This run uses the ASAP7 PDK with modified .lib files. The gates' delay, capacitance and power values were changed, so the results differ from those of the original ASAP7. The other PDK files (.lef, .gds, wire RC) are unchanged.

File: config.mk
export PLATFORM = asap7
export DESIGN_NAME = mobo_copy_seq_flat
export DESIGN_NICKNAME = d
export VERILOG_FILES = /design/src/rtl/mobo_copy_seq_pkg.sv /design/src/rtl/mobo_copy_seq_if.sv /design/src/rtl/mobo_copy_seq_handshake.sv /design/src/rtl/mobo_copy_seq.sv /design/src/flat_wrapper.sv
export SDC_FILE = /design/constraint.sdc
export NUM_CORES = 1
export LEC_CHECK = 0
export BC_NLDM_LIB_FILES = /design/modified/asap7sc7p5t_AO_RVT_FF_nldm_211120.lib /design/modified/asap7sc7p5t_INVBUF_RVT_FF_nldm_220122.lib /design/modified/asap7sc7p5t_OA_RVT_FF_nldm_211120.lib /design/modified/asap7sc7p5t_SIMPLE_RVT_FF_nldm_211120.lib /design/modified/asap7sc7p5t_SEQ_RVT_FF_nldm_220123.lib
export BUFFER_PORTS_ARGS = -buffer_cell BUFx2_ASAP7_75t_R
export CAP_MARGIN = 20
export CORE_UTILIZATION = 50
export CORNER = BC
export DETAILED_ROUTE_END_ITERATION = 6
export PLACE_DENSITY_LB_ADDON = 0.15
export SYNTH_ARGS = -nofsm -noshare
export SYNTH_HDL_FRONTEND = slang
export SYNTH_SLANG_ARGS = --single-unit
File: constraint.sdc
# times in ps, capacitances in fF
create_clock -name clk -period 654 [get_ports clk]
set_input_delay 163.5 -clock clk [delete_from_list [all_inputs] [get_ports clk]]
set_output_delay 163.5 -clock clk [all_outputs]
set_load 5 [all_outputs]
File: src/rtl/mobo_copy_seq_pkg.sv
// rtl/mobo_copy_seq_pkg.sv - shared state encodings, mode codes and control pin indices
package mobo_copy_seq_pkg;

    typedef enum logic [2:0] {
        S_IDLE,
        S_RAM_WR,
        S_RAM_WR_WAIT,
        S_RAM_RD,
        S_RAM_RD_WAIT,
        S_VGA_WR,
        S_VGA_WAIT,
        S_DONE
    } state_e;

    localparam logic MODE_COPY = 1'b0;
    localparam logic MODE_FILL = 1'b1;

    localparam int RAM_READ_PIN  = 0;
    localparam int RAM_WRITE_PIN = 1;
    localparam int RAM_ACK       = 0;
    localparam int VGA_WRITE_PIN = 0;
    localparam int VGA_ACK       = 0;

    function automatic logic [31:0] pin_mask(input int bit_idx);
        pin_mask = 32'h1 << bit_idx;
    endfunction

endpackage

File: src/rtl/mobo_copy_seq_if.sv
// rtl/mobo_copy_seq_if.sv - shared mobo bus: RAM/VGA control and status words plus addr/data
interface mobo_copy_seq_if #(
    parameter int ADDR_W = 32,
    parameter int DATA_W = 32
);
    logic [31:0]       ram_stat;
    logic [31:0]       ram_ctrl;
    logic [31:0]       vga_stat;
    logic [31:0]       vga_ctrl;
    logic [ADDR_W-1:0] addr;
    logic [DATA_W-1:0] data_in;
    logic [DATA_W-1:0] data_out;

    modport master (
        output ram_ctrl, vga_ctrl, addr, data_out,
        input  ram_stat, vga_stat, data_in
    );

    modport slave (
        input  ram_ctrl, vga_ctrl, addr, data_out,
        output ram_stat, vga_stat, data_in
    );
endinterface

File: src/rtl/mobo_copy_seq_handshake.sv
// rtl/mobo_copy_seq_handshake.sv - 4-phase request/ACK sequencing with per-phase timeout
// Phase 0 waits for ACK low then raises pin; phase 1 holds pin until ACK high (fin).
module bus_req_handshake #(
    parameter int TIMEOUT = 1024
) (
    input  logic clk,
    input  logic rst,
    input  logic go_i,
    input  logic ack_i,
    output logic pin_o,
    output logic fin_o,
    output logic tmo_o
);
    localparam int TW = $clog2(TIMEOUT + 2);

    logic          ph_q, ph_d;
    logic          pin_q, pin_d;
    logic [TW-1:0] cnt_q, cnt_d;
    logic          progress;

    always_comb begin
        progress = ph_q ? ack_i : ~ack_i;
        fin_o    = go_i & ph_q & ack_i;
        tmo_o    = 1'b0;
        // Fires on the cycle whose edge would bring the counter to TIMEOUT.
        if (TIMEOUT != 0) begin
            tmo_o = go_i & ~progress & (cnt_q == TW'(TIMEOUT - 1));
        end
        ph_d  = ph_q;
        pin_d = pin_q;
        cnt_d = cnt_q;
        if (!go_i || tmo_o) begin
            ph_d  = 1'b0;
            pin_d = 1'b0;
            cnt_d = '0;
        end else if (progress) begin
            ph_d  = ~ph_q;
            pin_d = ~ph_q;
            cnt_d = '0;
        end else if (TIMEOUT != 0) begin
            cnt_d = cnt_q + TW'(1);
        end
    end

    always_ff @(posedge clk or posedge rst) begin
        if (rst) begin
            ph_q  <= 1'b0;
            pin_q <= 1'b0;
            cnt_q <= '0;
        end else begin
            ph_q  <= ph_d;
            pin_q <= pin_d;
            cnt_q <= cnt_d;
        end
    end

    assign pin_o = pin_q;

endmodule

File: src/rtl/mobo_copy_seq.sv
// rtl/mobo_copy_seq.sv - bus-master sequencer moving COUNT words RAM -> VGA (COPY or FILL+verify)
module mobo_copy_seq #(
    parameter int ADDR_W  = 32,
    parameter int DATA_W  = 32,
    parameter int CNT_W   = 16,
    parameter int CHAR_W  = 8,
    parameter int TIMEOUT = 1024
) (
    input  logic                     clk,
    input  logic                     rst,
    input  logic                     start_i,
    input  logic                     mode_i,
    input  logic [ADDR_W-1:0]        src_base_i,
    input  logic [ADDR_W-1:0]        dst_base_i,
    input  logic [CNT_W-1:0]         count_i,
    input  logic [DATA_W-CHAR_W-1:0] attr_i,
    mobo_copy_seq_if.master          bus,
    output logic                     busy_o,
    output logic                     done_o,
    output logic                     err_o,
    output logic [CNT_W-1:0]         err_cnt_o,
    output logic [CNT_W-1:0]         idx_o
);
    import mobo_copy_seq_pkg::*;

    state_e                    state_q, state_d;
    logic                      mode_q, mode_d;
    logic [ADDR_W-1:0]         src_q, src_d, dst_q, dst_d;
    logic [CNT_W-1:0]          count_q, count_d, idx_q, idx_d, err_cnt_q, err_cnt_d;
    logic [DATA_W-CHAR_W-1:0]  attr_q, attr_d;
    logic [CHAR_W-1:0]         rd_q, rd_d;
    logic [ADDR_W-1:0]         addr_q, addr_d;
    logic [DATA_W-1:0]         dout_q, dout_d;
    logic                      busy_q, busy_d, done_q, done_d, err_q, err_d;

    logic ram_ack, vga_ack, ram_go, vga_go;
    logic ram_pin, ram_fin, ram_tmo, vga_pin, vga_fin, vga_tmo;
    logic stat_unused;

    assign ram_ack     = bus.ram_stat[RAM_ACK];
    assign vga_ack     = bus.vga_stat[VGA_ACK];
    assign stat_unused = ^{bus.ram_stat, bus.vga_stat};
    assign ram_go      = (state_q == S_RAM_WR) || (state_q == S_RAM_WR_WAIT) ||
                         (state_q == S_RAM_RD) || (state_q == S_RAM_RD_WAIT);
    assign vga_go      = (state_q == S_VGA_WR) || (state_q == S_VGA_WAIT);

    bus_req_handshake #(.TIMEOUT(TIMEOUT)) u_ram_hs (
        .clk   (clk),
        .rst   (rst),
        .go_i  (ram_go),
        .ack_i (ram_ack),
        .pin_o (ram_pin),
        .fin_o (ram_fin),
        .tmo_o (ram_tmo)
    );

    bus_req_handshake #(.TIMEOUT(TIMEOUT)) u_vga_hs (
        .clk   (clk),
        .rst   (rst),
        .go_i  (vga_go),
        .ack_i (vga_ack),
        .pin_o (vga_pin),
        .fin_o (vga_fin),
        .tmo_o (vga_tmo)
    );

    always_comb begin
        state_d   = state_q;
        mode_d    = mode_q;
        src_d     = src_q;
        dst_d     = dst_q;
        count_d   = count_q;
        attr_d    = attr_q;
        idx_d     = idx_q;
        rd_d      = rd_q;
        addr_d    = addr_q;
        dout_d    = dout_q;
        busy_d    = busy_q;
        done_d    = 1'b0;
        err_d     = err_q;
        err_cnt_d = err_cnt_q;
        case (state_q)
            S_IDLE: if (start_i) begin
                mode_d    = mode_i;
                src_d     = src_base_i;
                dst_d     = dst_base_i;
                count_d   = count_i;
                attr_d    = attr_i;
                idx_d     = '0;
                err_d     = 1'b0;
                err_cnt_d = '0;
                busy_d    = 1'b1;
                if (count_i == '0)             state_d = S_DONE;
                else if (mode_i == MODE_FILL)  state_d = S_RAM_WR;
                else                           state_d = S_RAM_RD;
            end
            S_RAM_WR: if (!ram_ack) begin
                addr_d  = src_q + ADDR_W'(idx_q);
                dout_d  = DATA_W'(idx_q);
                state_d = S_RAM_WR_WAIT;
            end
            S_RAM_WR_WAIT: if (ram_fin) state_d = S_RAM_RD;
            S_RAM_RD: if (!ram_ack) begin
                addr_d  = src_q + ADDR_W'(idx_q);
                state_d = S_RAM_RD_WAIT;
            end
            S_RAM_RD_WAIT: if (ram_fin) begin
                rd_d = bus.data_in[CHAR_W-1:0];
                if (mode_q == MODE_FILL && bus.data_in != DATA_W'(idx_q)) begin
                    err_d = 1'b1;
                    if (err_cnt_q != {CNT_W{1'b1}}) err_cnt_d = err_cnt_q + CNT_W'(1);
                end
                state_d = S_VGA_WR;
            end
            S_VGA_WR: if (!vga_ack) begin
                addr_d  = dst_q + ADDR_W'(idx_q);
                dout_d  = {attr_q, rd_q};
                state_d = S_VGA_WAIT;
            end
            S_VGA_WAIT: if (vga_fin) begin
                if (idx_q == count_q - CNT_W'(1)) begin
                    state_d = S_DONE;
                end else begin
                    idx_d   = idx_q + CNT_W'(1);
                    state_d = (mode_q == MODE_FILL) ? S_RAM_WR : S_RAM_RD;
                end
            end
            S_DONE: begin
                done_d  = 1'b1;
                busy_d  = 1'b0;
                state_d = S_IDLE;
            end
            default: state_d = S_IDLE;
        endcase
        // Only the active target's handshake can time out; idx keeps the failing word.
        if (ram_tmo || vga_tmo) begin
            err_d   = 1'b1;
            state_d = S_DONE;
        end
    end

    always_ff @(posedge clk or posedge rst) begin
        if (rst) begin
            state_q   <= S_IDLE;
            mode_q    <= MODE_COPY;
            src_q     <= '0;
            dst_q     <= '0;
            count_q   <= '0;
            attr_q    <= '0;
            idx_q     <= '0;
            rd_q      <= '0;
            addr_q    <= '0;
            dout_q    <= '0;
            busy_q    <= 1'b0;
            done_q    <= 1'b0;
            err_q     <= 1'b0;
            err_cnt_q <= '0;
        end else begin
            state_q   <= state_d;
            mode_q    <= mode_d;
            src_q     <= src_d;
            dst_q     <= dst_d;
            count_q   <= count_d;
            attr_q    <= attr_d;
            idx_q     <= idx_d;
            rd_q      <= rd_d;
            addr_q    <= addr_d;
            dout_q    <= dout_d;
            busy_q    <= busy_d;
            done_q    <= done_d;
            err_q     <= err_d;
            err_cnt_q <= err_cnt_d;
        end
    end

    // The handshake pin is only high inside the matching *_WAIT state.
    assign bus.ram_ctrl = ((ram_pin && state_q == S_RAM_WR_WAIT) ? pin_mask(RAM_WRITE_PIN) : 32'd0) |
                          ((ram_pin && state_q == S_RAM_RD_WAIT) ? pin_mask(RAM_READ_PIN)  : 32'd0);
    assign bus.vga_ctrl = vga_pin ? pin_mask(VGA_WRITE_PIN) : 32'd0;
    assign bus.addr     = addr_q;
    assign bus.data_out = dout_q;
    assign busy_o       = busy_q;
    assign done_o       = done_q;
    assign err_o        = err_q;
    assign err_cnt_o    = err_cnt_q;
    assign idx_o        = idx_q;

endmodule

File: src/flat_wrapper.sv
// flat-port wrapper written by rule: the top's interface ports become plain ports
module mobo_copy_seq_flat import mobo_copy_seq_pkg::*;
#(
    parameter int ADDR_W  = 32,
    parameter int DATA_W  = 32,
    parameter int CNT_W   = 16,
    parameter int CHAR_W  = 8,
    parameter int TIMEOUT = 1024
)
  (clk, rst, start_i, mode_i, src_base_i, dst_base_i, count_i, attr_i, busy_o, done_o, err_o, err_cnt_o, idx_o, bus_ram_ctrl, bus_vga_ctrl, bus_addr, bus_data_out, bus_ram_stat, bus_vga_stat, bus_data_in);
  mobo_copy_seq_if #(.ADDR_W(ADDR_W), .DATA_W(DATA_W)) bus_i ();
  input  logic clk;
  input  logic rst;
  input  logic start_i;
  input  logic mode_i;
  input  logic [ADDR_W-1:0] src_base_i;
  input  logic [ADDR_W-1:0] dst_base_i;
  input  logic [CNT_W-1:0] count_i;
  input  logic [DATA_W-CHAR_W-1:0] attr_i;
  output logic busy_o;
  output logic done_o;
  output logic err_o;
  output logic [CNT_W-1:0] err_cnt_o;
  output logic [CNT_W-1:0] idx_o;
  output wire logic [$bits(bus_i.ram_ctrl)-1:0] bus_ram_ctrl;
  output wire logic [$bits(bus_i.vga_ctrl)-1:0] bus_vga_ctrl;
  output wire logic [$bits(bus_i.addr)-1:0] bus_addr;
  output wire logic [$bits(bus_i.data_out)-1:0] bus_data_out;
  input wire logic [$bits(bus_i.ram_stat)-1:0] bus_ram_stat;
  input wire logic [$bits(bus_i.vga_stat)-1:0] bus_vga_stat;
  input wire logic [$bits(bus_i.data_in)-1:0] bus_data_in;
  assign bus_ram_ctrl = bus_i.ram_ctrl;
  assign bus_vga_ctrl = bus_i.vga_ctrl;
  assign bus_addr = bus_i.addr;
  assign bus_data_out = bus_i.data_out;
  assign bus_i.ram_stat = bus_ram_stat;
  assign bus_i.vga_stat = bus_vga_stat;
  assign bus_i.data_in = bus_data_in;
  mobo_copy_seq #(.ADDR_W(ADDR_W), .DATA_W(DATA_W), .CNT_W(CNT_W), .CHAR_W(CHAR_W), .TIMEOUT(TIMEOUT)) u_core (.clk(clk), .rst(rst), .start_i(start_i), .mode_i(mode_i), .src_base_i(src_base_i), .dst_base_i(dst_base_i), .count_i(count_i), .attr_i(attr_i), .bus(bus_i), .busy_o(busy_o), .done_o(done_o), .err_o(err_o), .err_cnt_o(err_cnt_o), .idx_o(idx_o));
endmodule
File: asap7_excerpts/config.mk
# Some lines of asap7/config.mk
# A value set with ?= is a default, which the design's own settings replace.
export DONT_USE_CELLS          = *x1p*_ASAP7* *xp*_ASAP7*
export DONT_USE_CELLS          += SDF* ICG*
export PLACE_DENSITY ?= 0.60
export MIN_ROUTING_LAYER       ?= M2
export MIN_CLK_ROUTING_LAYER   ?= M4
export MAX_ROUTING_LAYER       ?= M7
File: asap7_excerpts/tech.lef
# Some lines of asap7/lef/asap7_tech_1x_201209.lef
LAYER M2
  TYPE ROUTING ;
  DIRECTION HORIZONTAL ;
  WIDTH 0.018 ;
  PITCH 0.045 0.036 ;
END M2
LAYER M3
  TYPE ROUTING ;
  DIRECTION VERTICAL ;
  PITCH 0.036 ;
  WIDTH 0.018 ;
END M3
LAYER M4
  TYPE ROUTING ;
  DIRECTION HORIZONTAL ;
  PITCH 0.048 ;
  WIDTH 0.024 ;
END M4
LAYER M5
  TYPE ROUTING ;
  DIRECTION VERTICAL ;
  PITCH 0.048 ;
  WIDTH 0.024 ;
END M5
LAYER M6
  TYPE ROUTING ;
  DIRECTION HORIZONTAL ;
  PITCH 0.064 ;
  WIDTH 0.032 ;
END M6
LAYER M7
  TYPE ROUTING ;
  DIRECTION VERTICAL ;
  PITCH 0.064 ;
  WIDTH 0.032 ;
  TYPE ROUTING ;
  DIRECTION VERTICAL ;
END M7
# Some lines of asap7/lef/asap7sc7p5t_28_R_1x_220121a.lef
SITE asap7sc7p5t
  CLASS CORE ;
  SIZE 0.054 BY 0.270 ;
END asap7sc7p5t
File: asap7_excerpts/setRC.tcl
# Some lines of asap7/setRC.tcl
# Resistance in kohm and capacitance in fF, per um of wire. Final timing uses extracted values instead.
set_layer_rc -layer M2 -resistance 4.62311E-02 -capacitance 1.84542E-01
set_layer_rc -layer M3 -resistance 3.63251E-02 -capacitance 1.53955E-01
set_layer_rc -layer M4 -resistance 2.03083E-02 -capacitance 1.89434E-01
set_layer_rc -layer M5 -resistance 1.93005E-02 -capacitance 1.71593E-01
set_layer_rc -layer M6 -resistance 1.18619E-02 -capacitance 1.76146E-01
set_layer_rc -layer M7 -resistance 1.25311E-02 -capacitance 1.47030E-01
set_wire_rc -signal -resistance 3.23151E-02 -capacitance 1.73323E-01
set_wire_rc -clock -resistance 5.13971E-02 -capacitance 1.44549E-01
File: asap7_excerpts/modified/cells.lib
/* modified .lib (not the original values) */
/* An excerpt, not the whole library; the values are the modified ones that the flow read. It holds,
   for a selection of cell families, the type with the most instances after synthesis (run 1). Some
   cells of the worst setup path after synthesis (run 1) are included. Delay tables are given for
   some arcs of that path, cut to the rows and columns near its slews and loads. The other tables
   are samples, cut to their first index points. Units and nominal conditions, the same in each
   file, are given once. Other cells, attributes and tables are omitted. */
/* /design/modified/asap7sc7p5t_AO_RVT_FF_nldm_211120.lib (modified) */
library (asap7sc7p5t_AO_RVT_FF_nldm_211120) {
  delay_model : table_lookup;
  capacitive_load_unit (1,ff);
  leakage_power_unit : "1pW";
  time_unit : "1ps";
  voltage_unit : "1V";
  nom_voltage : 0.77;
  lu_table_template (delay_template_7x7_x1) {
    variable_1 : input_net_transition;
    variable_2 : total_output_net_capacitance;
  }
  cell (AO21x1_ASAP7_75t_R) {
    area : 0.08748;
    leakage_power () {
      value : 91.8569;
    }
    pin (Y) {
      direction : output;
      function : "(A1 * A2) + (B)";
      timing () {
        related_pin : "A1";
        timing_sense : positive_unate;
        timing_type : combinational;
        cell_rise (delay_template_7x7_x1) {
          index_1 ("10, 20, 40");
          index_2 ("2.88, 5.76, 11.52");
          values ( \
            "14.6372, 20.3943, 31.7444", \
            "15.7888, 21.5756, 32.9372", \
            "17.3552, 23.2021, 34.621" \
          );
        }
      }
    }
    pin (A1) {
      direction : input;
      capacitance : 0.824611;
    }
    pin (A2) {
      direction : input;
      capacitance : 0.84345;
    }
    pin (B) {
      direction : input;
      capacitance : 0.843836;
    }
  }
}
/* /design/modified/asap7sc7p5t_INVBUF_RVT_FF_nldm_220122.lib (modified) */
library (asap7sc7p5t_INVBUF_RVT_FF_nldm_211120) {
  lu_table_template (delay_template_7x7_x1) {
    variable_1 : input_net_transition;
    variable_2 : total_output_net_capacitance;
  }
  cell (BUFx2_ASAP7_75t_R) {
    area : 0.0729;
    leakage_power () {
      value : 73.062;
    }
    pin (Y) {
      direction : output;
      function : "A";
      timing () {
        related_pin : "A";
        timing_sense : positive_unate;
        timing_type : combinational;
        cell_rise (delay_template_7x7_x1) {
          index_1 ("5, 10");
          index_2 ("1.44, 2.88, 5.76");
          values ( \
            "10.6514, 12.571, 15.9749", \
            "11.9312, 13.846, 17.252" \
          );
        }
      }
    }
    pin (A) {
      direction : input;
      capacitance : 0.588583;
    }
  }
  cell (INVx1_ASAP7_75t_R) {
    area : 0.04374;
    leakage_power () {
      value : 25.1145;
    }
    pin (Y) {
      direction : output;
      function : "!A";
      timing () {
        related_pin : "A";
        timing_sense : negative_unate;
        timing_type : combinational;
        cell_fall (delay_template_7x7_x1) {
          index_1 ("5, 10");
          index_2 ("2.88, 5.76");
          values ( \
            "11.4806, 19.3511", \
            "13.4162, 21.21" \
          );
        }
      }
    }
    pin (A) {
      direction : input;
      capacitance : 0.779436;
    }
  }
}
/* /design/modified/asap7sc7p5t_OA_RVT_FF_nldm_211120.lib (modified) */
library (asap7sc7p5t_OA_RVT_FF_nldm_211120) {
  lu_table_template (delay_template_7x7_x1) {
    variable_1 : input_net_transition;
    variable_2 : total_output_net_capacitance;
  }
  power_lut_template (power_template_7x7_x1) {
    variable_1 : input_transition_time;
    variable_2 : total_output_net_capacitance;
  }
  cell (OA21x2_ASAP7_75t_R) {
    area : 0.10206;
    leakage_power () {
      value : 107.738;
    }
    pin (Y) {
      direction : output;
      function : "(A1 * B) + (A2 * B)";
      internal_power () {
        related_pin : "B";
        when : "(!A1 * A2)";
        rise_power (power_template_7x7_x1) {
          index_1 ("5, 10");
          index_2 ("1.44, 2.88, 5.76");
          values ( \
            "0.227733, 0.238272, 0.250016", \
            "0.221545, 0.231384, 0.243753" \
          );
        }
      }
    }
    pin (A1) {
      direction : input;
      capacitance : 0.593623;
    }
    pin (A2) {
      direction : input;
      capacitance : 0.62255;
    }
    pin (B) {
      direction : input;
      capacitance : 0.610868;
    }
  }
  cell (OAI21x1_ASAP7_75t_R) {
    area : 0.11664;
    pin (Y) {
      direction : output;
      function : "(!A1 * !A2) + (!B)";
      timing () {
        related_pin : "A2";
        timing_sense : negative_unate;
        timing_type : combinational;
        cell_rise (delay_template_7x7_x1) {
          index_1 ("10, 20, 40");
          index_2 ("0.72, 1.44");
          values ( \
            "11.0841, 13.4839", \
            "13.3841, 16.1252", \
            "16.7197, 20.067" \
          );
        }
      }
    }
    pin (A1) {
      direction : input;
      capacitance : 1.18964;
    }
    pin (A2) {
      direction : input;
      capacitance : 1.03576;
    }
    pin (B) {
      direction : input;
      capacitance : 1.32373;
    }
  }
}
/* /design/modified/asap7sc7p5t_SIMPLE_RVT_FF_nldm_211120.lib (modified) */
library (asap7sc7p5t_SIMPLE_RVT_FF_nldm_250407) {
  lu_table_template (delay_template_7x7) {
    variable_1 : input_net_transition;
    variable_2 : total_output_net_capacitance;
  }
  power_lut_template (power_template_7x7) {
    variable_1 : input_transition_time;
    variable_2 : total_output_net_capacitance;
  }
  cell (AND2x2_ASAP7_75t_R) {
    area : 0.08748;
    pin (Y) {
      direction : output;
      function : "(A * B)";
      timing () {
        related_pin : "B";
        timing_sense : positive_unate;
        timing_type : combinational;
        cell_rise (delay_template_7x7) {
          index_1 ("5, 10");
          index_2 ("1.44, 2.88");
          values ( \
            "11.06, 12.9686", \
            "12.1656, 14.066" \
          );
        }
      }
    }
    pin (A) {
      direction : input;
      capacitance : 0.627735;
    }
    pin (B) {
      direction : input;
      capacitance : 0.640482;
    }
  }
  cell (AND3x1_ASAP7_75t_R) {
    area : 0.08748;
    cell_leakage_power : 59.3237;
    leakage_power () {
      value : 59.3237;
    }
    pin (Y) {
      direction : output;
      function : "(A * B * C)";
    }
    pin (A) {
      direction : input;
      capacitance : 0.725187;
    }
    pin (B) {
      direction : input;
      capacitance : 0.679816;
    }
    pin (C) {
      direction : input;
      capacitance : 0.716413;
    }
  }
  cell (MAJx2_ASAP7_75t_R) {
    area : 0.13122;
    cell_leakage_power : 144.297;
    leakage_power () {
      value : 144.297;
    }
    pin (Y) {
      direction : output;
      function : "(A * B) + (A * C) + (B * C)";
      timing () {
        related_pin : "A";
        timing_sense : positive_unate;
        timing_type : combinational;
        cell_rise (delay_template_7x7) {
          index_1 ("5, 10");
          index_2 ("1.44, 2.88");
          values ( \
            "13.899, 16.0494", \
            "15.107, 17.254" \
          );
        }
      }
    }
    pin (A) {
      direction : input;
      capacitance : 0.607282;
    }
    pin (B) {
      direction : input;
      capacitance : 1.15064;
    }
    pin (C) {
      direction : input;
      capacitance : 0.990895;
    }
  }
  cell (NAND2x1_ASAP7_75t_R) {
    area : 0.08748;
    cell_leakage_power : 73.0228;
    leakage_power () {
      value : 73.0228;
    }
    pin (Y) {
      direction : output;
      function : "(!A) + (!B)";
      timing () {
        related_pin : "A";
        timing_sense : negative_unate;
        timing_type : combinational;
        cell_rise (delay_template_7x7) {
          index_1 ("5, 10");
          index_2 ("0.72, 1.44");
          values ( \
            "10.2365, 12.8795", \
            "12.4001, 15.0588" \
          );
        }
      }
      internal_power () {
        related_pin : "B";
        rise_power (power_template_7x7) {
          index_1 ("5, 10, 20");
          index_2 ("0.72, 1.44");
          values ( \
            "0.202014, 0.220866", \
            "0.184248, 0.200605", \
            "0.177968, 0.187753" \
          );
        }
      }
    }
    pin (A) {
      direction : input;
      capacitance : 1.00345;
    }
    pin (B) {
      direction : input;
      capacitance : 1.00491;
    }
  }
  cell (NOR2x1_ASAP7_75t_R) {
    area : 0.08748;
    cell_leakage_power : 27.9825;
    leakage_power () {
      value : 27.9825;
    }
    pin (Y) {
      direction : output;
      function : "(!A * !B)";
      timing () {
        related_pin : "A";
        timing_sense : negative_unate;
        timing_type : combinational;
        cell_rise (delay_template_7x7) {
          index_1 ("5, 10");
          index_2 ("0.72, 1.44");
          values ( \
            "5.69748, 7.28375", \
            "6.72087, 8.35777" \
          );
        }
      }
    }
    pin (A) {
      direction : input;
      capacitance : 1.28554;
    }
    pin (B) {
      direction : input;
      capacitance : 1.30294;
    }
  }
  cell (OR3x1_ASAP7_75t_R) {
    area : 0.08748;
    cell_leakage_power : 46.5963;
    leakage_power () {
      value : 46.5963;
    }
    pin (Y) {
      direction : output;
      function : "(A) + (B) + (C)";
    }
    pin (A) {
      direction : input;
      capacitance : 0.594862;
    }
    pin (B) {
      direction : input;
      capacitance : 0.558;
    }
    pin (C) {
      direction : input;
      capacitance : 0.588104;
    }
  }
  cell (OR5x1_ASAP7_75t_R) {
    area : 0.11664;
    pin (Y) {
      direction : output;
      function : "(A) + (B) + (C) + (D) + (E)";
      timing () {
        related_pin : "E";
        timing_sense : positive_unate;
        timing_type : combinational;
        cell_fall (delay_template_7x7) {
          index_1 ("5, 10, 20, 40");
          index_2 ("0.72, 1.44, 2.88, 5.76, 11.52");
          values ( \
            "24.8916, 27.3999, 31.4697, 38.1854, 49.8236", \
            "25.5517, 28.0538, 32.1321, 38.8428, 50.4815", \
            "26.7007, 29.2047, 33.2774, 39.978, 51.6172", \
            "28.579, 31.0948, 35.1717, 41.8973, 53.5426" \
          );
        }
      }
    }
    pin (A) {
      direction : input;
      capacitance : 0.516279;
    }
    pin (B) {
      direction : input;
      capacitance : 0.475455;
    }
    pin (C) {
      direction : input;
      capacitance : 0.473631;
    }
    pin (D) {
      direction : input;
      capacitance : 0.474001;
    }
    pin (E) {
      direction : input;
      capacitance : 0.511101;
    }
  }
  cell (TIEHIx1_ASAP7_75t_R) {
    area : 0.04374;
    cell_leakage_power : 0.536205;
    leakage_power () {
      value : 0.536205;
    }
    pin (H) {
      direction : output;
      function : "1";
    }
  }
  cell (XNOR2x2_ASAP7_75t_R) {
    area : 0.16038;
    cell_leakage_power : 126.579;
    leakage_power () {
      value : 126.579;
    }
    pin (Y) {
      direction : output;
      function : "(A * B) + (!A * !B)";
      timing () {
        related_pin : "B";
        timing_sense : non_unate;
        timing_type : combinational;
        cell_rise (delay_template_7x7) {
          index_1 ("5, 10, 20");
          index_2 ("1.44, 2.88");
          values ( \
            "20.0776, 22.328", \
            "21.5305, 23.774", \
            "24.1385, 26.3805" \
          );
        }
      }
    }
    pin (A) {
      direction : input;
      capacitance : 1.50431;
    }
    pin (B) {
      direction : input;
      capacitance : 1.40993;
    }
  }
}
/* /design/modified/asap7sc7p5t_SEQ_RVT_FF_nldm_220123.lib (modified) */
library (asap7sc7p5t_SEQ_RVT_FF_nldm_220123) {
  lu_table_template (delay_template_7x7) {
    variable_1 : input_net_transition;
    variable_2 : total_output_net_capacitance;
  }
  power_lut_template (passive_power_template_7x1) {
    variable_1 : input_transition_time;
  }
  cell (DFFASRHQNx1_ASAP7_75t_R) {
    area : 0.37908;
    leakage_power () {
      value : 112.496;
    }
    pin (QN) {
      direction : output;
      function : "IQN";
      timing () {
        related_pin : "CLK";
        timing_sense : non_unate;
        timing_type : rising_edge;
        cell_rise (delay_template_7x7) {
          index_1 ("5, 10, 20");
          index_2 ("0.72, 1.44");
          values ( \
            "42.4855, 46.5472", \
            "44.2279, 48.3011", \
            "47.3418, 51.4156" \
          );
        }
      }
    }
    pin (CLK) {
      direction : input;
      capacitance : 0.513215;
      internal_power () {
        when : "(!D * !RESETN * !SETN * !QN)";
        rise_power (passive_power_template_7x1) {
          index_1 ("5, 10");
          values ( \
            "0.311085, 0.306584" \
          );
        }
      }
    }
    pin (D) {
      direction : input;
      capacitance : 0.635898;
    }
    pin (RESETN) {
      direction : input;
      capacitance : 0.818967;
    }
    pin (SETN) {
      direction : input;
      capacitance : 1.18775;
    }
    ff (IQN,IQNN) {
      clear : "!SETN";
      clocked_on : "CLK";
      next_state : "!D";
      preset : "!RESETN";
    }
  }
}
(results with the modified .lib)
The excerpt's cells in the synthesized netlist (run 1)
{"cell_type": "DFFASRHQNx1", "count": 239, "total_area_um2": 90.600}
{"cell_type": "OA21x2", "count": 174, "total_area_um2": 17.758}
{"cell_type": "NAND2x1", "count": 162, "total_area_um2": 14.172}
{"cell_type": "BUFx2", "count": 139, "total_area_um2": 10.133}
{"cell_type": "INVx1", "count": 134, "total_area_um2": 5.861}
{"cell_type": "AO21x1", "count": 90, "total_area_um2": 7.873}
{"cell_type": "AND3x1", "count": 79, "total_area_um2": 6.911}
{"cell_type": "AND2x2", "count": 69, "total_area_um2": 6.036}
{"cell_type": "OR3x1", "count": 63, "total_area_um2": 5.511}
{"cell_type": "XNOR2x2", "count": 55, "total_area_um2": 8.821}
{"cell_type": "OAI21x1", "count": 32, "total_area_um2": 3.732}
{"cell_type": "NOR2x1", "count": 25, "total_area_um2": 2.187}
{"cell_type": "OR5x1", "count": 10, "total_area_um2": 1.166}
{"cell_type": "MAJx2", "count": 8, "total_area_um2": 1.050}
{"cell_type": "TIEHIx1", "count": 1, "total_area_um2": 0.044}
{"cell_type": "types not in the excerpt (29)", "count": 197, "total_area_um2": 24.538}
{"cell_type": "all cells", "count": 1477, "total_area_um2": 206.394}

Worst setup path after synthesis (run 1), arc by arc
No wires, ideal clock.
{"block": "synth_launch", "path_kind": "input-to-reg", "input_arrival_ps": 163.5}
{"cell_type": "INVx1", "arc": "A->Y", "edges": "rise->fall", "in_slew_ps": 0.0, "fanout": 5, "load_fF": 4.04, "cell_delay_ps": 12.7}
{"cell_type": "OAI21x1", "arc": "A2->Y", "edges": "fall->rise", "in_slew_ps": 24.3, "fanout": 1, "load_fF": 0.82, "cell_delay_ps": 14.5}
{"cell_type": "AO21x1", "arc": "A1->Y", "edges": "rise->rise", "in_slew_ps": 22.0, "fanout": 4, "load_fF": 4.04, "cell_delay_ps": 18.3}
{"cell_type": "OAI21x1", "arc": "B->Y", "edges": "rise->fall", "in_slew_ps": 20.2, "fanout": 7, "load_fF": 5.70, "cell_delay_ps": 26.6}
{"cell_type": "OR4x1", "arc": "C->Y", "edges": "fall->fall", "in_slew_ps": 39.1, "fanout": 3, "load_fF": 2.13, "cell_delay_ps": 28.3}
{"cell_type": "OR5x1", "arc": "E->Y", "edges": "fall->fall", "in_slew_ps": 13.9, "fanout": 5, "load_fF": 4.08, "cell_delay_ps": 35.4}
{"cell_type": "OR5x1", "arc": "E->Y", "edges": "fall->fall", "in_slew_ps": 22.4, "fanout": 2, "load_fF": 1.94, "cell_delay_ps": 30.9}
{"cell_type": "XNOR2x2", "arc": "B->Y", "edges": "fall->rise", "in_slew_ps": 14.2, "fanout": 1, "load_fF": 0.64, "cell_delay_ps": 21.4}
{"cell_type": "AND2x2", "arc": "B->Y", "edges": "rise->rise", "in_slew_ps": 7.4, "fanout": 1, "load_fF": 0.64, "cell_delay_ps": 10.5}
{"block": "synth_path_end", "t_arrival_ps": 362.0, "required_time_ps": 637.3, "slack_ps": 275.3}

(results with the modified .lib)
==> results.yml, run 1 <==
status:
  status: "finished, final reports clean"
setup_path:
  required_ps: 701
  cp_cell_sequence: "INVx2 > NAND2x1 > AOI21x1 > XNOR2x2 > AND5x1 > AOI221x1 > OA22x2 > OR4x1 > XOR2x2 > OA21x2"
  path_depth: 10
  criticalPathCategory: "flop to flop"
  worst-path-buf-inv: 1
  cp_top_family: "simple AND/OR/NAND/NOR gates"
  startpoint_type: "flop"
  cp_max_fo: 39
  endpoint_kind: "flop"
  slowest_delay_ps: 98
  worstPathArrival_ps: 491
  reg2reg_depth: 10
  critPathSlowestCell: "NAND2x1"
pwr:
  vdd.ir_drop.worst_mv: 4.36
  internal_power_w: 0.00222
  comb_power_share_pct: 55.5
  power_density_nw_per_um2: 15300
  p_leak_nw: 100
  sw_frac_of_total_pct: 39.4
  p_total_w: 0.00365
  clkPwrFrac_pct: 15.8
  pwr-share-seq_pct: 28.7
  p_sw_w: 0.00144
cts:
  cts_buffer_depth: 3
  clk_latency_ps: 64
  cts_buffers: 29
  ctsResizeCount: 0
  cts_tree: "done"
  cts_setup_buffers: 0
  cts_sinks: 239
  cts_root_buffer: "BUFx4"
  clkTransAtPathRegs_ps: 12
  cts_htree_levels: 1
  hold_buffers: 0
global_route:
  top_usage_layer: "M2"
  use_m2_pct: 26.1
  grt_usage_pct: 11.2
  grt-ovfl-total: 0
  grt_max_degree: 122
  grt_pass1_wl_mm: 7.29
  grt.m3_usage_pct: 21.7
  m4_usage_pct: 4.54
  grt_pass1_vias: 13700
placement:
  place.gp.congestion: 0.579
  numPortBuffers: 243
  placed_area_um2: 232
  dpl.hpwl_mm: 3.48
routing:
  viasPerCell: 7.18
  drt_iter0_drc: 271
  drtAntennaViolNets: 0
  routedWlPerCell_um: 2.27
  vias: 15000
  routed-wl-m3_mm: 2.22
  firstDrtPassIters: 4
  wl_m2_mm: 1.73
  m4_length_um: 572
  wl_mm: 4.73
  drcViolationCount: 0
sta:
  slew_violations: 0
  finalClockSkew_ps: 6.82
  final-hold-violation-count: 0
  max_freq_mhz: 2250
  setup_viol: 0
  setup_tns_ps: 0
  worstMarginPinSlew_ps: 277
  rsz0062_at_grt: "false"
  layout_min_cycle_time_ps: 444
  slew_headroom_pct: 13.4
  fin_crit_sh_pct: 67.9
logic_synthesis:
  ys_warn_count: 1
  yosysMostFrequentCell: "DFFASRHQNx1"
  yosysTopAreaCell: "DFFASRHQNx1"
  yosys.area.top_type_share_pct: 43.9
  synth_seq_cells: 239
  async_flop_share_pct: 100
  synth_common_cells: "DFFASRHQNx1, OA21x2, NAND2x1"
  syn_avg_cell_area_um2: 0.140
  netlist_area_um2: 206
  synthFlopType: "DFFASRHQNx1"
  ys_seq_area_share_pct: 43.9
  netlist_instances: 1477
  synth_area_leaders: "DFFASRHQNx1, OA21x2, NAND2x1"
  ys_types: 44
cells_and_area:
  seq_area_um2: 90.6
  insertedDiodeCount: 0
  final_nets: 2118
  multiInputGateArea_um2: 99.0
  drive_gt1_share_pct: 35.5
  fillerInstances: 2274
  final_area_um2: 239
  area_growth_pct: 16.0
die:
  core_area_um2: 405
  initial_core_util_pct: 51.0
  die-area_um2: 498
  die-width_um: 22.3
  die_h_um: 22.3
  num_io_pins: 367
  rows: 74
worst_hold_path:
  min_path_type: "flop to flop"
  hold-path-cell-count: 1
job:
  drv_cap: 0
cells by family (layout without fill, tap and decap cells):
| group | after synthesis | in the layout | share of synthesized area, % |
|---|---|---|---|
| other | 2 | 300 | 0.0424 |
| and+or+nand+nor | 506 | 506 | 22.5 |
| adders and majority gates | 9 | 9 | 0.608 |
| AOI/OAI and AO/OA | 362 | 362 | 18.8 |
| xor gates and xnor gates | 77 | 77 | 5.98 |
| buffers and inverters | 282 | 442 | 8.13 |
| DFF | 239 | 239 | 43.9 |
registers in the layout (all words and copies together), names as in the netlist, 11 cells and up:
signal,cells
u_core.attr_q,24
u_core.idx_o,16
u_core.src_q,32
u_core.u_vga_hs.cnt_q,11
u_core.count_q,16
u_core.bus.data_out,32
u_core.u_ram_hs.cnt_q,11
u_core.err_cnt_o,16
u_core.bus.addr,32
u_core.dst_q,32
final cells by class:
cell class                      count  area share [%]
Clock buffer                       45            2.96
Sequential cell                   239            37.9
Timing Repair Buffer              253            7.79
Inverter                          136            2.53
Tie cell                          300            5.48
Tap cell                          148            1.80
Multi-Input combinational cell    954            41.4
Clock inverter                      8           0.225
metal layers:
metal  up-vias  part of all wire, %
M7           -                    0
M6           0                    0
M5           0                  4.4
M4         204                   12
M3         978                   47
M2        8287                   37
M1        5481                    -
worst paths after layout:
kind,start,end,slack (ps)
min in group asynchronous,rst,u_core.bus.addr[14],120
max in group asynchronous,rst,u_core.bus.data_out[24],398
min,u_core.attr_q[17],u_core.bus.data_out[25],45
min reg2reg,u_core.attr_q[17],u_core.bus.data_out[25],45
max reg2reg,u_core.state_q[0],u_core.bus.addr[31],210
max,u_core.state_q[0],u_core.bus.addr[31],210
layout by cell type, fill, tap and decap left out, types with 5 or more instances in the layout:
master,netlist,final
TIELOx1,1,61
XOR2x2,22,22
AO221x1,5,5
XNOR2x2,55,55
OR4x1,27,27
NOR3x1,6,6
INVx2,2,7
OA211x2,5,5
OA21x2,174,174
OR3x1,63,63
DFFASRHQNx1,239,239
AO21x1,90,90
OR2x2,30,30
NOR2x1,25,25
OR5x1,10,10
OAI22x1,20,20
NAND2x1,162,161
MAJx2,8,8
TIEHIx1,1,239
AO32x1,6,6
OAI21x1,32,32
AND2x2,69,69
BUFx8,0,34
BUFx2,139,250
AND4x1,15,15
NAND3x1,7,7
AOI21x1,11,11
INVx1,134,133
BUFx3,5,9
AND3x1,79,79
AND5x1,9,9
power by group through the flow:
stage          registers [W]  logic [W]  clock network, W
2_1_floorplan       0.000985    0.00184                 0
3_3_place_gp         0.00106    0.00201                 0
3_5_place_dp         0.00106    0.00202                 0
4_1_cts              0.00105    0.00203          0.000583
5_1_grt              0.00107    0.00211          0.000601
6_report             0.00105    0.00203          0.000577
through the flow:
step	hold WS, ps	utilization, %	cells	setup slack (ps)
after floorplan	44.9	-	1775	225
after global placement	46.4	57.3	2030	219
after detailed placement	46.1	57.3	2030	218
after CTS	45.6	59.2	2083	214
after global routing	47.3	59.2	2083	196
final	44.7	59.2	2083	210
Power figures use the tool's default switching activity.
==> run 2, diff against run 1 <==
--- a/config.mk
+++ b/config.mk
@@ -5,10 +5,11 @@
 export SDC_FILE = /design/constraint.sdc
 export NUM_CORES = 1
 export LEC_CHECK = 0
+export ABC_AREA = 1
 export BC_NLDM_LIB_FILES = /design/modified/asap7sc7p5t_AO_RVT_FF_nldm_211120.lib /design/modified/asap7sc7p5t_INVBUF_RVT_FF_nldm_220122.lib /design/modified/asap7sc7p5t_OA_RVT_FF_nldm_211120.lib /design/modified/asap7sc7p5t_SIMPLE_RVT_FF_nldm_211120.lib /design/modified/asap7sc7p5t_SEQ_RVT_FF_nldm_220123.lib
 export BUFFER_PORTS_ARGS = -buffer_cell BUFx2_ASAP7_75t_R
 export CAP_MARGIN = 20
-export CORE_UTILIZATION = 50
+export CORE_UTILIZATION = 51
 export CORNER = BC
 export DETAILED_ROUTE_END_ITERATION = 6
 export PLACE_DENSITY_LB_ADDON = 0.15
==> constraint.sdc (replaced) <==
# times in ps, capacitances in fF
create_clock -name clk -period 360 [get_ports clk]
set_input_delay 90 -clock clk [delete_from_list [all_inputs] [get_ports clk]]
set_output_delay 90 -clock clk [all_outputs]
set_load 5 [all_outputs]
(results with the modified .lib)
==> results.yml, run 2 <==
cts:
  hold_buffers: 0
  cts_buffer_depth: 3
  cts_setup_buffers: 0
  cts_root_buffer: "BUFx4"
  cts_htree_levels: 1
  ctsResizeCount: 0
  clk_latency_ps: 64
  cts_tree: "done"
  cts_sinks: 239
  cts_buffers: 28
  clkTransAtPathRegs_ps: 11
pwr:
  vdd.ir_drop.worst_mv: 8.53
  power_density_nw_per_um2: 24800
  p_leak_nw: 108
sta:
  setup_viol: 0
  final-hold-violation-count: 0
  slew_violations: 0
  layout_min_cycle_time_ps: 355
  setup_ws_ps: 4.53
  finalClockSkew_ps: 6.46
  worstMarginPinSlew_ps: 196
  max_freq_mhz: 2810
  rsz0062_at_grt: "false"
  fin_crit_sh_pct: 98.7
  slew_headroom_pct: 38.7
  setup_tns_ps: 0
cells_and_area:
  drive_gt1_share_pct: 25.2
  final_common_cell: "AO21x1"
  insertedDiodeCount: 0
  area_growth_pct: 15.7
  mostFrequentLayoutCells: "AO21x1, BUFx2, DFFASRHQNx1, TIEHIx1, INVx1"
  fin_cells: 2333
  final_nets: 2365
logic_synthesis:
  async_flop_share_pct: 100
  synth_area_leaders: "DFFASRHQNx1, AO21x1, NOR2x1"
  ys_warn_count: 1
  synth_seq_cells: 239
  netlist_instances: 1704
  yosys.area.top_type_share_pct: 41.2
  yosysTopAreaCell: "DFFASRHQNx1"
  ys_types: 51
  synthFlopType: "DFFASRHQNx1"
  syn_avg_cell_area_um2: 0.129
  synth_common_cells: "AO21x1, DFFASRHQNx1, INVx1"
  ys_seq_area_share_pct: 41.2
  netlist_area_um2: 220
  yosysMostFrequentCell: "AO21x1"
setup_path:
  endpoint_kind: "flop"
  required_ps: 405
  cp_max_fo: 46
  crit_start: "u_core.state_q[2]"
  r2r_start: "u_core.state_q[2]"
  startpoint_type: "flop"
  worstPathArrival_ps: 400
  criticalPathCategory: "flop to flop"
die:
  initial_core_util_pct: 51.8
  num_io_pins: 367
  rows: 76
  die_h_um: 22.8
  core_area_um2: 424
  die-width_um: 22.8
  die-area_um2: 518
global_route:
  grt_pass1_wl_mm: 7.81
  grt-ovfl-total: 0
  grt_usage_pct: 11.8
  grt_pass1_vias: 14800
  grt_max_degree: 71
placement:
  dp.cells: 2282
  pre_cts_slack_ps: 17.9
  place.gp.congestion: 0.578
  dpl.hpwl_mm: 3.93
  numPortBuffers: 243
routing:
  drt_iter0_drc: 443
  viasPerCell: 6.93
  firstDrtPassIters: 4
  routed-wl-m3_mm: 2.35
  wl_mm: 5.10
  vias: 16200
  drcViolationCount: 0
  drtAntennaViolNets: 0
  m4_length_um: 597
  wl_m2_mm: 1.89
  routedWlPerCell_um: 2.19
status:
  status: "finished, final reports clean"
worst_hold_path:
  min_path_type: "input pin to asynchronous set/reset pin"
job:
  drv_cap: 0
==> run 2: changes by cell type after synthesis, moves of 29 or more <==
cell,delta
AND3x1,+83
XOR2x2,+29
XNOR2x2,-47
NOR2x1,+160
NAND2x1,-81
INVx1,+86
OR3x1,-52
AOI21x1,+77
AO21x1,+185
OA21x2,-171
==> run 2: final timing paths <==
kind,to,slack (ps),cells past startpoint
worst min register to register,u_core.u_vga_hs.cnt_q[9],44,1
worst max-delay path,u_core.bus.addr[30],5,13
worst max register to register,u_core.bus.addr[30],5,13
worst min-delay path,u_core.bus.data_out[4],27,2
min in group clk,u_core.src_q[23],31,2
max in group asynchronous,u_core.src_q[12],202,3
==> run 2: layout make-up <==
type / instances / area [um^2]
well taps: 152 / 4.43
flip-flops and latches: 239 / 90.6
tie cells: 300 / 13.1
fillers: 2405 / 170
inverters: 235 / 10.7
clock inverters: 6 / 0.365
repair buffers: 287 / 22.0
clock buffers: 45 / 7.29
multi-input cells: 1069 / 106
==> run 2: metrics by stage <==
stage	utilization [%]	hold WS (ps)	area [um^2]	power [W]
after floorplan	-	42.4	233	0.00487
after global placement	58.1	43.1	247	0.00523
after detailed placement	58.1	44.0	247	0.00526
after CTS	59.9	27.3	254	0.00632
after global routing	59.9	22.6	254	0.00652
final	59.9	27.3	254	0.00632
==> run 2: cells by family (layout without fill, tap and decap cells) <==
| logic type | count (synthesis) | in the layout | share of synthesized area, % |
|---|---|---|---|
| compound gates | 434 | 434 | 20.0 |
| xor+xnor | 60 | 60 | 4.39 |
| fa+ha+maj | 2 | 2 | 0.153 |
| buf+inv | 394 | 573 | 10.6 |
| flops | 239 | 239 | 41.2 |
| other cells | 2 | 300 | 0.0398 |
| simple gates | 573 | 573 | 23.6 |
==> run 2: power breakdown <==
group | internal (W) | switching [W]
logic | 0.00162 | 0.00200
registers | 0.00132 | 0.000308
clock network | 0.000683 | 0.000380
==> run 2: critical path, cell delays in order, from the launching register on <==
cell and delay, ps:
DFFASRHQNx1 74, BUFx6f 26, NAND2x2 37, BUFx6f 19, AO21x1 19, XOR2x2 34
AND2x2 14, AND3x1 17, INVx1 8, AO21x1 14, AOI21x1 17, AND3x1 19
NOR2x1 8, AOI21x1 8
==> run 2: routing by layer <==
metal  track usage, %  share of wire, %  up-vias
M1                  -                 -     6074
M2               28.4                37     8839
M3               22.6                46     1024
M4               3.51                12      228
M5               3.51               5.0        2
M6                  0             0.059        0
M7                  0                 0        -
